### src/rtl/qam16_tx_mod.sv
// qam16_tx_mod -- QAM-16 transmit modulator.
//
// Accepts one 4-bit symbol per start strobe, Gray-maps each 2-bit field to
// an I/Q level (+-A, +-3A), then rotates the point by the current NCO phase
// with a 2^COUNT_WIDTH-iteration rotation-mode CORDIC. The phase accumulator
// advances by freq_word once per accepted symbol. CORDIC gain (~1.6468) is
// left uncompensated on purpose; the receiver AGC absorbs it.
//
// Ports:
//   clk, rst_n  : clock (rising edge), asynchronous active-low reset
//   start       : symbol strobe, accepted only while busy=0
//   symbol[3:0] : [3:2] selects I level, [1:0] selects Q level
//   freq_word   : phase increment per accepted symbol, sampled at accept
//   phase_clr   : clears the phase accumulator, honoured only when idle
//   x_out/y_out : rotated sample, registered, held between ready pulses
//   ready       : one-cycle pulse, x_out/y_out updated
//   busy        : high from the cycle after accept through the ready cycle
module qam16_tx_mod #(
   parameter int width_data  = 16,
   parameter int width_reg   = 18,
   parameter int COUNT_WIDTH = 4,
   parameter int AMP         = 2048
) (
   input  logic                  clk,
   input  logic                  rst_n,
   input  logic                  start,
   input  logic [3:0]            symbol,
   input  logic [width_data-1:0] freq_word,
   input  logic                  phase_clr,
   output logic [width_data-1:0] x_out,
   output logic [width_data-1:0] y_out,
   output logic                  ready,
   output logic                  busy
);

   localparam int GUARD = width_reg - width_data;
   localparam int N     = 1 << COUNT_WIDTH;

   // Quarter and half turn in accumulator units.
   localparam logic [width_data-1:0] QTR  = width_data'(1) << (width_data - 2);
   localparam logic [width_data-1:0] HALF = width_data'(1) << (width_data - 1);

   // Levels carried with GUARD extra LSBs so the per-iteration shifts lose
   // less precision; they are dropped again when the result is registered.
   localparam logic signed [width_reg-1:0] LVL1 = width_reg'(AMP) <<< GUARD;
   localparam logic signed [width_reg-1:0] LVL3 = width_reg'(3 * AMP) <<< GUARD;

   typedef enum logic [1:0] {IDLE, LOAD, ITER, DONE} state_t;

   typedef struct packed {
      logic [3:0]            symbol;
      logic [width_data-1:0] freq_word;
   } sym_req_t;

   state_t                      state, state_nx;
   sym_req_t                    req_q;
   logic [COUNT_WIDTH-1:0]      cnt;
   logic [width_data-1:0]       acc;
   logic signed [width_reg-1:0] x_r, y_r, z_r;
   logic signed [width_reg-1:0] x_nx, y_nx, z_nx, x_sh, y_sh, at;
   logic signed [width_reg-1:0] x_ld, y_ld, z_ld, i_lv, q_lv;
   logic [width_data-1:0]       res;
   logic                        last;

   function automatic logic signed [width_reg-1:0] gray_lvl(input logic [1:0] b);
      case (b)
         2'b00:   gray_lvl = -LVL3;
         2'b01:   gray_lvl = -LVL1;
         2'b11:   gray_lvl = LVL1;
         default: gray_lvl = LVL3;
      endcase
   endfunction

   // atan(2^-i) in units of 2^-16 turn.
   function automatic int atan_lut(input int i);
      case (i)
         0:       atan_lut = 8192;
         1:       atan_lut = 4836;
         2:       atan_lut = 2555;
         3:       atan_lut = 1297;
         4:       atan_lut = 651;
         5:       atan_lut = 326;
         6:       atan_lut = 163;
         7:       atan_lut = 81;
         8:       atan_lut = 41;
         9:       atan_lut = 20;
         10:      atan_lut = 10;
         11:      atan_lut = 5;
         12:      atan_lut = 3;
         13:      atan_lut = 1;
         14:      atan_lut = 1;
         default: atan_lut = 0;
      endcase
   endfunction

   assign last = (cnt == COUNT_WIDTH'(N - 1));

   // ---------------- FSM: state register ----------------
   always_ff @(posedge clk or negedge rst_n) begin
      if (!rst_n) state <= IDLE;
      else        state <= state_nx;
   end

   // ---------------- FSM: next state ----------------
   always_comb begin
      state_nx = state;
      case (state)
         IDLE:    if (start) state_nx = LOAD;
         LOAD:    state_nx = ITER;
         ITER:    if (last) state_nx = DONE;
         DONE:    state_nx = IDLE;
         default: state_nx = IDLE;
      endcase
   end

   // ---------------- FSM: outputs ----------------
   always_comb begin
      ready = (state == DONE);
      busy  = (state != IDLE);
   end

   // Quadrant pre-rotation: fold the phase into [0, quarter turn) by an
   // exact multiple of 90 degrees so the CORDIC only handles the residual.
   always_comb begin
      i_lv = gray_lvl(req_q.symbol[3:2]);
      q_lv = gray_lvl(req_q.symbol[1:0]);
      x_ld = i_lv;
      y_ld = q_lv;
      res  = acc;
      case (acc[width_data-1 -: 2])
         2'b01: begin x_ld = -q_lv; y_ld = i_lv;  res = acc - QTR;  end
         2'b10: begin x_ld = -i_lv; y_ld = -q_lv; res = acc - HALF; end
         2'b11: begin x_ld = q_lv;  y_ld = -i_lv; res = acc + QTR;  end
         default: ;
      endcase
      z_ld = {{GUARD{res[width_data-1]}}, res};
   end

   // One CORDIC micro-rotation; direction follows the sign of the residual.
   always_comb begin
      x_sh = x_r >>> cnt;
      y_sh = y_r >>> cnt;
      at   = width_reg'(atan_lut(int'(cnt)));
      if (!z_r[width_reg-1]) begin
         x_nx = x_r - y_sh;
         y_nx = y_r + x_sh;
         z_nx = z_r - at;
      end else begin
         x_nx = x_r + y_sh;
         y_nx = y_r - x_sh;
         z_nx = z_r + at;
      end
   end

   // ---------------- datapath ----------------
   always_ff @(posedge clk or negedge rst_n) begin
      if (!rst_n) begin
         req_q <= '0;
         acc   <= '0;
         cnt   <= '0;
         x_r   <= '0;
         y_r   <= '0;
         z_r   <= '0;
         x_out <= '0;
         y_out <= '0;
      end else begin
         case (state)
            IDLE: begin
               // Clear lands before the accept, so a simultaneous start sees phase 0.
               if (phase_clr) acc <= '0;
               if (start) begin
                  req_q.symbol    <= symbol;
                  req_q.freq_word <= freq_word;
               end
            end
            LOAD: begin
               acc <= acc + req_q.freq_word;
               cnt <= '0;
               x_r <= x_ld;
               y_r <= y_ld;
               z_r <= z_ld;
            end
            ITER: begin
               x_r <= x_nx;
               y_r <= y_nx;
               z_r <= z_nx;
               cnt <= cnt + COUNT_WIDTH'(1);
               // Capture the final rotation directly so the sample is valid in DONE.
               if (last) begin
                  x_out <= x_nx[GUARD +: width_data];
                  y_out <= y_nx[GUARD +: width_data];
               end
            end
            default: ;
         endcase
      end
   end

endmodule

### config.mk
export PLATFORM = ihp-sg13g2
export DESIGN_NAME = qam16_tx_mod
export DESIGN_NICKNAME = d
export VERILOG_FILES = /design/src/rtl/qam16_tx_mod.sv
export SDC_FILE = /design/constraint.sdc
export NUM_CORES = 1
export LEC_CHECK = 0
export ABC_AREA = 1
export BUFFER_PORTS_ARGS = -buffer_cell sg13g2_buf_2
export CORE_UTILIZATION = 45
export CTS_CLUSTER_SIZE = 7
export DETAILED_ROUTE_END_ITERATION = 16
export PLACE_DENSITY_LB_ADDON = 0.05
export SLEW_MARGIN = 10
export SYNTH_ARGS = -nofsm -noshare
export SYNTH_HDL_FRONTEND = slang
export SYNTH_SLANG_ARGS = --single-unit
### constraint.sdc
create_clock -name clk -period 4.6 [get_ports clk]
set_clock_uncertainty 0.05 [all_clocks]
set_input_delay 0.46 -clock clk [delete_from_list [all_inputs] [get_ports clk]]
set_output_delay 0.46 -clock clk [all_outputs]
set_load 0.05 [all_outputs]
After elaboration in Yosys (flattened, before gate mapping):

Memory sizes are Yosys's and may differ from the RTL's.
Cells that the tools add are included.

* register bits: 128
* bits in read-only memories: 224
* input port bits: 24
* output and inout bits: 34
* logic and storage cells: 67
* memories: 1

* $add $sub $neg: 13
* equality and inequality tests: 14
* shift-type cells: 2
* muxes and demuxes: 17
* reductions and logical operators: 10

Memories
* (no name shown): depth 16, width 14, read ports 1, clocked after memory_dff 0, wr ports 0, line 76 `case (i)`

Operators by type and width (count)
* $pmux 18 s3: 4
* $pmux 18 s2: 3
* $add 18x18->18: 3
* $mux 18: 3
* $sub 18x18->18: 3
* $pmux 16 s3: 1
* $neg 18->18: 2
* $sshr 18x4->18: 2
* $pmux 16 s2: 1
* $add 16x15->16 const B: 1
* $add 16x16->16: 1
* $mux 16: 1
* $sub 16x15->16 const B: 1
* $sub 16x16->16 const B: 1
* $eq 2x2->1 const B: 6
* $eq 2x1->1 const B: 4
* $pmux 2 s4: 1
* $pmux 4 s2: 1
* $reduce_and 2->1: 4
* $logic_not 2->1: 3
* $ne 2x2->1 const B: 3
* $reduce_bool 2->1: 3
* $add 4x1->4 const B: 1
* $eq 4x4->1 const B: 1
* $mux 2: 2

Longest topological paths before layout:

Gate-level depths: netlist of the first run.

* word-level depth: 5
* mapped depth: 35
* gate-level depth less buffers: 33

Worst setup path after synthesis of the first run:

Ideal clock, no wire load.

* path type: register to register
* from: register cnt[0]
* to: register y_out[15]
* library setup time: 0.118 ns
* arrival time: 2.517 ns
* data required time: 4.432 ns
* slack: 1.915 ns
* cell stages (with the launch flop): 31
* path buffers: 2
* period minus slack after synthesis: 2.685 ns
* path through: dfrbpq_1 buf_16 inv_16 buf_16 nand2_2 and2_1 inv_1 a21oi_2 nand2_1 o21ai_1 nand2_2 nand2_2 nor2_1 nor3_2 nand3_1 inv_2 nand3_1 a21oi_2 a21o_2 nand2_2 o21ai_1 nand4_1 nand2_1 xnor2_1 xnor2_1 nand3_1 nand2_2 nand2_1 nand2_2 nand3_1 nand2_2

* cells in the longest elaborated chain, start to end: 3
* elaborated cells on any way between the ends: 6
* those cells by class: 2 x add/sub; 1 x eq/ne; 1 x shift; 1 x mux; 1 x reduce/logical

Ends and longest elaborated chain
* from (decl): line 57 `logic [COUNT_WIDTH-1:0] cnt;`
* from (signal assigned): line 187 `cnt <= cnt + COUNT_WIDTH'(1);`
* $sshr 18x4->18: line 141 `x_sh = x_r >>> cnt;`
* $add 18x18->18 / $sub 18x18->18 (equally long branches): line 146, 150
* $mux 18: line 144 `if (!z_r[width_reg-1]) begin`
* to (signal assigned): line 191 `y_out <= y_nx[GUARD +: width_data];`
* to (decl): line 31 `output logic [width_data-1:0] y_out,`

Several ways; a longest one is shown, not always the timed one.
A chain may end at the register's enable or synchronous reset.

Worst setup path after layout of the first run:

* from: register cnt[0]
* to: register x_out[15]

* cells in the longest elaborated chain, start to end: 3
* elaborated cells on any way between the ends: 6
* those cells by class: 2 x add/sub; 1 x eq/ne; 1 x shift; 1 x mux; 1 x reduce/logical

Ends and longest elaborated chain
* $sshr 18x4->18: line 142 `y_sh = y_r >>> cnt;`
* $sub 18x18->18 / $add 18x18->18 (equally long branches): line 145, 149
* $mux 18: line 144
* to (signal assigned): line 190 `x_out <= x_nx[GUARD +: width_data];`
* to (decl): line 30 `output logic [width_data-1:0] x_out,`

Several ways; a longest one is shown, not always the timed one.

==> results of run 1 <==
## metrics by stage
step                       util  worst slack, ps
after detailed placement  0.471              870
after floorplan               -             1920
after global routing      0.509              435
final                     0.509              878
after CTS                 0.509              859
after global placement    0.471              902
## synth_stat cells, types with 25 or more instances
cell type / instances / area, um^2
buf_1: 39 / 283
nor2_1: 138 / 1000
nand2_1: 317 / 2300
nor2b_1: 25 / 227
a21oi_1: 116 / 1050
inv_1: 140 / 762
nand2b_1: 60 / 544
dfrbpq_1: 128 / 6270
nand2_2: 39 / 425
nand3_1: 123 / 1120
xnor2_1: 46 / 668
o21ai_1: 147 / 1330
## worst paths after layout
| path | end | slack [ps] | depth (start not counted) | startpoint |
|---|---|---|---|---|
| max | x_out[15]$_DFFE_PN0P_ | 880 | 31 | cnt[0]$_DFFE_PN0P_ |
| min | req_q[13]$_DFFE_PN0P_ | 220 | 3 | freq_word[13] |
| max reg2reg | x_out[15]$_DFFE_PN0P_ | 880 | 31 | cnt[0]$_DFFE_PN0P_ |
| min reg2reg | x_out[15]$_DFFE_PN0P_ | 240 | 2 | x_out[15]$_DFFE_PN0P_ |
| max in group asynchronous | x_r[9]$_DFFE_PN0P_ | 3160 | 5 | rst_n |
| min in group asynchronous | y_out[15]$_DFFE_PN0P_ | 290 | 1 | rst_n |
## area by class of cell
cell class | count | area [um^2] | area share
Sequential cell | 128 | 6270 | 0.312
Inverter | 150 | 893 | 0.0444
Timing Repair Buffer | 156 | 1240 | 0.0614
Multi-Input combinational cell | 1131 | 10200 | 0.508
Clock buffer | 49 | 1500 | 0.0748
## kinds of logic (layout without fill, tap and decap cells)
logic type      Yosys count  after routing  share of synthesized area
simple gates            747            747                      0.334
compound gates          302            302                      0.157
buf+inv                 214            355                     0.0979
flops                   128            128                      0.343
xor+xnor                 64             64                     0.0509
mux                      18             18                     0.0179
## worst max-delay path, delay by kind of cell (launching register included)
family                 cells  cell delay (ps)
AO/OA/AOI/OAI              3              300
buffers and inverters      5              670
flip-flops                 1              310
AND/OR/NAND/NOR           23             2260
## state kept, by name, summed over array words and instances, names as in the netlist
signal / count
req_q: 20
x_r: 18
y_r: 18
z_r: 18
acc: 16
x_out: 16
y_out: 16
cnt: 4
state: 2
## per-layer routing
layer	global-route usage	wire length, um
Metal4	0.000620	1340
Metal2	0.231	20800
Metal3	0.154	17500
Metal5	0	5
==> results summary, run 1 <==
The largest fanout of any net on the critical path is 8. The count of yosys warnings during synthesis came out at 1. The tree is rooted in a buf_8. The later pin in the worst-skew pair is clocked with a latency of 380 ps. The setup violation total in the final timing report is 0. Data on the critical path arrives at its endpoint at 3920 ps. The netlist area before placement is 18300 um^2. The endpoint type of the worst setup path is a flip-flop. The number of distinct library cell variants in the gate-level netlist after synthesis came out at 35. Setup repair after global routing left no endpoint under its margin. The area overhead of the layout relative to synthesis came out at 10.1%. The final reports fail on fanout limit. The design received a total of 0 well taps at floorplan. The max-fanout violation count is 1. The total non-filler cell area in the finished layout came out at 20100 um^2.

The share of the clock period used by the worst path after layout came out at 0.809. The weighted congestion reported at the end of routability-driven placement came out at 0.464. The data required time of the critical path came out at 4800 ps. In the synthesized netlist the dominant register cell turns out to be dfrbpq_1. The post-cts hold buffer count is 0. The global router's overall resource usage is 0.0946. For this run, the register share of the synthesized area comes to 0.343.

The row count came out at 52. The number of placed instances with taps included came out at 1565. The tightest min-delay check is of the in2reg type.

The longest clock path from root to sink contains 3 buffers. The actual transition at the worst max-transition pin came out at 436 ps. The library cell appearing most often on the critical path is nand2_1.

The max-cap check violation count is 0. For this run, design rule violations remaining after detail routing come to 0. The initial antenna violation count is 0. After detailed routing, the total wire length is 39700 um.

The first-iteration detailed-routing DRC count is 462. In the synthesized netlist, the number of instances is 1473. The die boundary height is 236 um. The average cell area after synthesis is 12.4 um^2. The critical path in this run is classified as reg2reg. The total count of hold-check failures in the final report came out at 0. The routed layout has 9597 vias. The final global-route overflow total came out at 0. The post-cts repair resize count came out at 0. The initial core utilization came out at 0.462. The number of primary I/O pins came out at 58. The commonest non-fill, non-tap cell in the layout is nand2_1. The worst setup path is launched from a flip-flop. The flow ran to the end, but the final reports show violations. On the critical path, the stage with the largest delay is an instance of dfrbpq_1. The iteration count of the initial detailed-routing pass is 4.

The number of antenna cells inserted came out at 0. The peak per-stage delay on the critical path is 310 ps. The via count of the first global-routing pass is 9602. Leaving out fill and tap cells, the most frequent cells in the layout are nand2_1, o21ai_1, inv_1, nor2_1, dfrbpq_1. The number of nets in the final layout is 1640. In this run the tool buffered the top-level ports with 57 buffer cells. The area of the core region is 39500 um^2. The net count after synthesis is 1497. Buffers inserted during clock tree synthesis total 49.

The clock transition at the registers of the reported paths came out at 30 ps. The number of synthesized register bits is 128. The number of routed nets with antenna violations came out at 0. TritonCTS built the clock tree. The average detailed-routed wire length per instance came out at 24.6 um. CTS saw 128 sinks. The number of non-filler instances in the completed layout came out at 1614. Entering global routing, the biggest net connects 17 pins.

The count of final max-slew check failures is 0. The area after detailed placement is 18600 um^2. The worst-case headroom to the max-slew limit is 0.826. The final critical-path required period came out at 3720 ps. The fraction of layout instances using a drive strength above 1 came out at 0.108. Detailed placement finished with a half-perimeter wire length of 31900 um. Summed over all failing endpoints, the final setup total negative slack is 0 ps.

The worst hold slack is 217 ps. The maximum operating frequency is 269 MHz. The wire length of the first global-routing pass is 61900 um.

The die outline width is 236 um. The H-tree depth is 5. The number of fillers in the final layout is 2425. The floorplan die area came out at 55900 um^2. The average via count per standard cell is 5.95. The post-CTS repair timing setup buffer count came out at 0.
Power of run 1 is not shown: default switching activity piles up to over one toggle a cycle in this logic, so the estimate is an artifact.
==> run 2, diff against run 1 <==
==> constraint.sdc (replaced) <==
create_clock -name clk -period 3.2 [get_ports clk]
set_clock_uncertainty 0.05 [all_clocks]
set_input_delay 0.32 -clock clk [delete_from_list [all_inputs] [get_ports clk]]
set_output_delay 0.32 -clock clk [all_outputs]
set_load 0.05 [all_outputs]
==> run 2 against run 1 <==
Compared with the run above: the flow still finishes with violations (fanout limit); routed wire length up 3.8%; sequential share of layout area decreased by 1.8 points; largest cell class unchanged; die area unchanged; sequential cell count stayed put; utilization is 3.2 points higher; critical path depth fell by 5; worst setup slack worse by 790 ps; via count rose by 4.5%; cell count up 7.0%; register-to-register slack got worse by 790 ps; count of clock-buffer cells in the layout stayed put; global-route usage increased by 0.20 points.
==> results summary, run 2 (synthesis results as in run 1) <==
Outcome: finished with violations (unchanged). Failing checks: fanout limit (unchanged). The wire length of the first global-routing pass came out at 63300 um (was 61900 um). The iteration count of the initial detailed-routing pass is 4 (unchanged). The final routed wirelength across all metal layers was 41100 um (was 39700 um). The latest clock arrival within the worst-skew pair is 370 ps (was 380 ps). The peak per-stage delay on the critical path is 200 ps (was 310 ps). The number of primary I/O pins came out at 58 (unchanged).

The routed length on Metal2 is 21600 um (was 20800 um). The maximum operating frequency is 321 MHz (was 269 MHz). The row count is 52 (unchanged). The max-fanout violation count was 1 (unchanged).

The total via count in the routed design came to 10000 (was 9597). The H-tree depth is 5 (unchanged). The critical path data arrival time is 3320 ps (was 3920 ps). The detailed-routed wire length on Metal3 is 18000 um (was 17500 um). The half-perimeter wire length after placement came out at 32400 um (was 31900 um). The share of the clock period used by the worst path after layout came out at 0.974 (was 0.809). The initial antenna violation count came out at 0 (unchanged). The number of routed nets with antenna violations came out at 0 (unchanged). The total count of hold-check failures in the final report is 0 (unchanged).

The largest fanout of any net on the critical path was 8 (unchanged). The die boundary height is 236 um (unchanged). The master of the slowest instance on the critical path is dfrbpq_2 (was dfrbpq_1). The flip-flop count of the largest register after layout came out at 20 (unchanged).

The library cell appearing most often on the critical path is nand2_2 (was nand2_1). The weighted congestion reported at the end of routability-driven placement is 0.465 (was 0.464). The actual transition at the worst max-transition pin was 356 ps (was 436 ps).

The initial core utilization is 0.462 (unchanged). The buffer depth of the longest clock path came out at 3 (unchanged). The worst setup path category is reg2reg (unchanged). The well-tap cell count came to 0 (unchanged). The average detailed-routed wire length per instance came out at 23.8 um (was 24.6 um). The area of the core region is 39500 um^2 (unchanged). The post-cts hold buffer count is 0 (unchanged). The number of placed instances with taps included is 1625 (was 1565).

The worst-case headroom to the max-slew limit came out at 0.858 (was 0.826). The buffer cell driving the clock tree root is buf_8 (unchanged). The worst hold endpoint was req_q[2]$_DFFE_PN0P_ (was req_q[13]$_DFFE_PN0P_).

The CTS tree is done (unchanged). The number of sinks driven by the clock tree came out at 128 (unchanged). The classification of the worst-slack hold path was in2reg (unchanged).

The startpoint of the worst register-to-register path was cnt[0]$_DFFE_PN0P_ (unchanged). The number of non-filler instances in the completed layout came out at 1727 (was 1614). The area overhead of the layout relative to synthesis is 17.1% (was 10.1%). The clock transition at the registers of the reported paths came out at 30 ps (about the same).

The worst hold slack was 72.8 ps (was 217 ps). The beginning of the worst hold path was freq_word[2] (was freq_word[13]). The die outline width is 236 um (unchanged). The count of input and output buffers came out at 57 (unchanged). The max-cap check violation count was 0 (unchanged). The startpoint type of the worst setup path is a flip-flop (unchanged). The top register by number of flip-flops is req_q (unchanged). The number of cells traversed by the worst hold path is 3 (unchanged). Leading cell types in the layout, fill and taps excluded: nand2_1, buf_1, o21ai_1, inv_1, nor2_1 (was nand2_1, o21ai_1, inv_1, nor2_1, dfrbpq_1). The largest net degree at the start of global routing is 17 (unchanged).

The final global-route overflow total came out at 0 (unchanged). The terminus of the critical flop-to-flop path is x_out[15]$_DFFE_PN0P_ (unchanged). Setup repair after global routing missed its margin: true (was false).

The commonest non-fill, non-tap cell in the layout is nand2_1 (unchanged). The total Metal4 wirelength after detailed routing came out at 1520 um (was 1340 um). The first-iteration detailed-routing DRC count is 516 (was 462). The final routed DRC violation total came out at 0 (unchanged). The average via count per standard cell came out at 5.81 (was 5.95).

The clock buffer count from CTS came to 49 (unchanged). The number of fillers in the final layout came out at 2385 (was 2425). The setup total negative slack came out at 0 ps (unchanged). The data required time of the critical path came out at 3400 ps (was 4800 ps). The final critical-path required period is 3120 ps (was 3720 ps). The number of nets in the final layout came out at 1753 (was 1640).

The setup violation total in the final timing report came out at 0 (unchanged). The count of buffer and inverter cells on the critical path is 3 (was 5). The cell depth of the worst flop-to-flop path is 26 (was 31). The via count of the first global-routing pass came to 9910 (was 9602). The register-to-register setup slack is 80 ps (was 880 ps). The floorplan die area is 55900 um^2 (unchanged). The global router's overall resource usage came to 0.0966 (was 0.0946). The count of final max-slew check failures came to 0 (unchanged). The endpoint type of the worst setup path is a flip-flop (unchanged). The post-placement worst setup slack came out at 23.8 ps (was 870 ps). The number of antenna cells inserted came out at 0 (unchanged). The final critical-path setup slack came out at 83.3 ps (was 878 ps). The fraction of layout instances using a drive strength above 1 came out at 0.152 (was 0.108).

The cell type group with the largest total delay on the critical path is simple AND/OR/NAND/NOR gates (unchanged).
## run 2: cell types whose count changed in the layout (fill, tap and decap cells not counted), sizes merged
cell	previous run	this run
buf	205	318
## run 2: worst max-delay path by stage
stage	startpoint	to	slack [ps]	cells after the start
after global placement	cnt[0]$_DFFE_PN0P_	x_out[15]$_DFFE_PN0P_	70	28
after CTS	cnt[0]$_DFFE_PN0P_	x_out[15]$_DFFE_PN0P_	20	27
final	cnt[0]$_DFFE_PN0P_	x_out[15]$_DFFE_PN0P_	80	26
after detailed placement	cnt[0]$_DFFE_PN0P_	x_out[15]$_DFFE_PN0P_	20	26
after floorplan	cnt[0]$_DFFE_PN0P_	y_out[15]$_DFFE_PN0P_	520	30
after global routing	cnt[0]$_DFFE_PN0P_	y_r[16]$_DFFE_PN0P_	-200	31
## run 2: metal layers
metal / up-vias / track usage / share of wire
Metal5: - / 0 / 0
Metal4: 0 / 0.00171 / 0.037
Metal3: 200 / 0.158 / 0.44
Metal2: 4457 / 0.234 / 0.53
Metal1: 5376 / - / -
## run 2: worst min-delay path: stages
cell	delay (ps)
buf_2	50
nor2_1	30
a21oi_1	30
## run 2: final cells by class
type,instances,area (um^2),area share
flip-flops and latches,128,6280,0.293
repair buffers,269,2300,0.108
multi-input cells,1131,10400,0.487
clock buffers,49,1500,0.0703
inverters,150,896,0.0419
## run 2: through the flow
stage	util	cell area, um^2
after CTS	0.523	20700
after detailed placement	0.484	19100
after floorplan	-	18300
after global placement	0.484	19100
after global routing	0.541	21400
final	0.541	21400
## run 2: repair_timing
item,CTS,global route
resized for setup,1,74
hold endpoints to repair,0,0
pin swaps,0,58
setup buffers,0,53
endpoints found under the setup margin,1,27
Power of run 2 is left out for the same reason.
==> run 3, diff against run 2 <==
--- a/config.mk
+++ b/config.mk
@@ -7,6 +7,7 @@
 export LEC_CHECK = 0
 export ABC_AREA = 1
 export BUFFER_PORTS_ARGS = -buffer_cell sg13g2_buf_2
+export CORE_ASPECT_RATIO = 1.5
 export CORE_UTILIZATION = 45
 export CTS_CLUSTER_SIZE = 7
 export DETAILED_ROUTE_END_ITERATION = 16
==> run 3 against run 2 <==
Compared with the run above: the flow finishes with violations (fanout limit, setup timing); via count up 2.8%; routed wire length down 0.58%; design area up 0.98%; die area up 0.52%; utilization up 0.28 points; sequential cell count unchanged; first-iteration DRC count up 23%; cell count up 1.6%; largest cell class unchanged.
==> results summary, run 3 (synthesis results as in run 1) <==
The H-tree depth was 5 (unchanged). The count of input and output buffers came out at 57 (unchanged). Leading cell types in the layout, fill and taps excluded: nand2_1, buf_1, o21ai_1, inv_1, nor2_1 (unchanged).

The data required time of the critical path is 3410 ps (was 3400 ps). The die outline width came to 200 um (was 236 um). The startpoint type of the worst setup path is a flip-flop (unchanged).

The beginning of the worst hold path is freq_word[2] (unchanged). The flip-flop count of the largest register after layout is 20 (unchanged). The top register by number of flip-flops is req_q (unchanged). The peak per-stage delay on the critical path came to 210 ps (was 200 ps). The global router's overall resource usage came out at 0.0954 (was 0.0966). The number of routed nets with antenna violations is 0 (unchanged). The initial core utilization came out at 0.460 (was 0.462). The weighted congestion reported at the end of routability-driven placement is 0.488 (was 0.465).

Setup repair after global routing missed its margin: true (unchanged). The actual transition at the worst max-transition pin came to 490 ps (was 356 ps). The classification of the worst-slack hold path is in2reg (unchanged). The max-cap check violation count came to 0 (unchanged). The cell depth of the worst flop-to-flop path is 34 (was 26). The final global-route overflow total is 0 (unchanged). The number of cells traversed by the worst hold path came out at 3 (unchanged). The final routed DRC violation total is 0 (unchanged). The first-iteration detailed-routing DRC count is 635 (was 516).

The via count of the first global-routing pass was 9711 (was 9910). The maximum operating frequency is 309 MHz (was 321 MHz). The count of buffer and inverter cells on the critical path is 9 (was 3). Failing checks: fanout limit, setup timing (was fanout limit).

The latest clock arrival within the worst-skew pair is 380 ps (was 370 ps). The buffer cell driving the clock tree root is buf_8 (unchanged). The terminus of the critical flop-to-flop path is x_out[15]$_DFFE_PN0P_ (unchanged).

The routed length on Metal2 came out at 22600 um (was 21600 um). The number of sinks driven by the clock tree was 128 (unchanged). The average detailed-routed wire length per instance came out at 23.3 um (was 23.8 um).

The total via count in the routed design is 10300 (was 10000). The critical path data arrival time came to 3450 ps (was 3320 ps). The initial antenna violation count is 0 (unchanged). The clock buffer count from CTS is 49 (unchanged). The row count is 64 (was 52). The worst hold slack was 76.6 ps (was 72.8 ps). The max-fanout violation count came out at 1 (unchanged). The commonest non-fill, non-tap cell in the layout is nand2_1 (unchanged). The worst-case headroom to the max-slew limit is 0.805 (was 0.858). The final routed wirelength across all metal layers came out at 40900 um (was 41100 um).

The detailed-routed wire length on Metal3 came out at 15700 um (was 18000 um). The buffer depth of the longest clock path is 3 (unchanged). The number of antenna cells inserted came out at 0 (unchanged). The library cell appearing most often on the critical path was nand2_2 (unchanged). The worst setup path category is reg2reg (unchanged).

The endpoint type of the worst setup path is a flip-flop (unchanged). The average via count per standard cell came out at 5.88 (was 5.81). The total non-filler cell area in the finished layout came to 21600 um^2 (was 21400 um^2). The cell type group with the largest total delay on the critical path was simple AND/OR/NAND/NOR gates (unchanged).

The count of final max-slew check failures is 0 (unchanged). The floorplan die area came to 56200 um^2 (was 55900 um^2). The total count of hold-check failures in the final report came to 0 (unchanged). The largest net degree at the start of global routing came out at 17 (unchanged). The startpoint of the worst register-to-register path is cnt[0]$_DFFE_PN0P_ (unchanged).

The die boundary height is 282 um (was 236 um). The register-to-register setup slack is -40 ps (was 80 ps). The final critical-path required period was 3240 ps (was 3120 ps).

Outcome: finished with violations (unchanged). The CTS tree is done (unchanged). The share of the clock period used by the worst path after layout came out at 1.01 (was 0.974). The final critical-path setup slack came out at -37.6 ps (was 83.3 ps). The clock transition at the registers of the reported paths came out at 30 ps (about the same). The master of the slowest instance on the critical path is dfrbpq_2 (unchanged). The number of primary I/O pins was 58 (unchanged). The iteration count of the initial detailed-routing pass is 4 (unchanged). The fraction of layout instances using a drive strength above 1 came out at 0.160 (was 0.152).

The area of the core region is 39700 um^2 (was 39500 um^2). The area overhead of the layout relative to synthesis is 18.2% (was 17.1%). The well-tap cell count is 0 (unchanged). The number of nets in the final layout came out at 1780 (was 1753).

The number of fillers in the final layout came to 2425 (was 2385). The wire length of the first global-routing pass is 62400 um (was 63300 um). The half-perimeter wire length after placement was 32700 um (was 32400 um). The setup violation total in the final timing report is 4 (was 0). The worst hold endpoint is req_q[2]$_DFFE_PN0P_ (unchanged). The area after detailed placement is 19400 um^2 (was 19100 um^2). The largest fanout of any net on the critical path is 8 (unchanged). The total Metal4 wirelength after detailed routing came to 2520 um (was 1520 um).
[run 3: changes by cell type in the layout (fill, tap and decap cells not counted), sizes merged]
cell  before  now
buf      318  345
[run 3: final cells by class]
| class | count | area (um^2) | area share |
|---|---|---|---|
| multi-input combinational | 1131 | 10500 | 0.484 |
| sequential | 128 | 6270 | 0.290 |
| timing repair buffer | 296 | 2460 | 0.114 |
| clock buffer | 49 | 1500 | 0.0696 |
| inverter | 150 | 904 | 0.0418 |
[run 3: timing repair]
| action | in CTS | in global routing |
|---|---|---|
| gates resized for setup | 3 | 84 |
| pin swaps | 5 | 45 |
| setup buffers | 6 | 40 |
| endpoints found under the setup margin | 7 | 27 |
| hold buffers | 0 | 0 |
[run 3: worst max path at each step]
| stage | to | depth (start not counted) | startpoint |
|---|---|---|---|
| after floorplan | y_out[15]$_DFFE_PN0P_ | 30 | cnt[0]$_DFFE_PN0P_ |
| after global placement | x_r[17]$_DFFE_PN0P_ | 30 | cnt[0]$_DFFE_PN0P_ |
| after detailed placement | x_out[15]$_DFFE_PN0P_ | 31 | cnt[0]$_DFFE_PN0P_ |
| after CTS | x_out[15]$_DFFE_PN0P_ | 33 | cnt[0]$_DFFE_PN0P_ |
| after global routing | x_r[17]$_DFFE_PN0P_ | 31 | cnt[0]$_DFFE_PN0P_ |
| final | x_out[15]$_DFFE_PN0P_ | 34 | cnt[0]$_DFFE_PN0P_ |
[run 3: metal layers]
layer,vias up,track usage,part of all wire
Metal4,4,0.00290,0.061
Metal2,4584,0.254,0.55
Metal1,5435,-,-
Metal3,291,0.136,0.38
Metal5,-,0,0.00064
[run 3: through the flow]
stage | util | setup TNS (ps) | std cells | setup slack, ps
after floorplan | - | 0 | 1473 | 515
after global placement | 0.489 | -294 | 1659 | -93.2
after detailed placement | 0.489 | -391 | 1659 | -116
after CTS | 0.528 | 0 | 1714 | 1.45
after global routing | 0.544 | -3630 | 1754 | -259
final | 0.544 | -98.9 | 1754 | -37.6
[run 3: tightest hold or removal path: cells and delay by family]
family | cells | cell delay [ps]
compound gates | 1 | 40
buf+inv | 1 | 50
simple gates | 1 | 30
Power of run 3 is left out for the same reason.
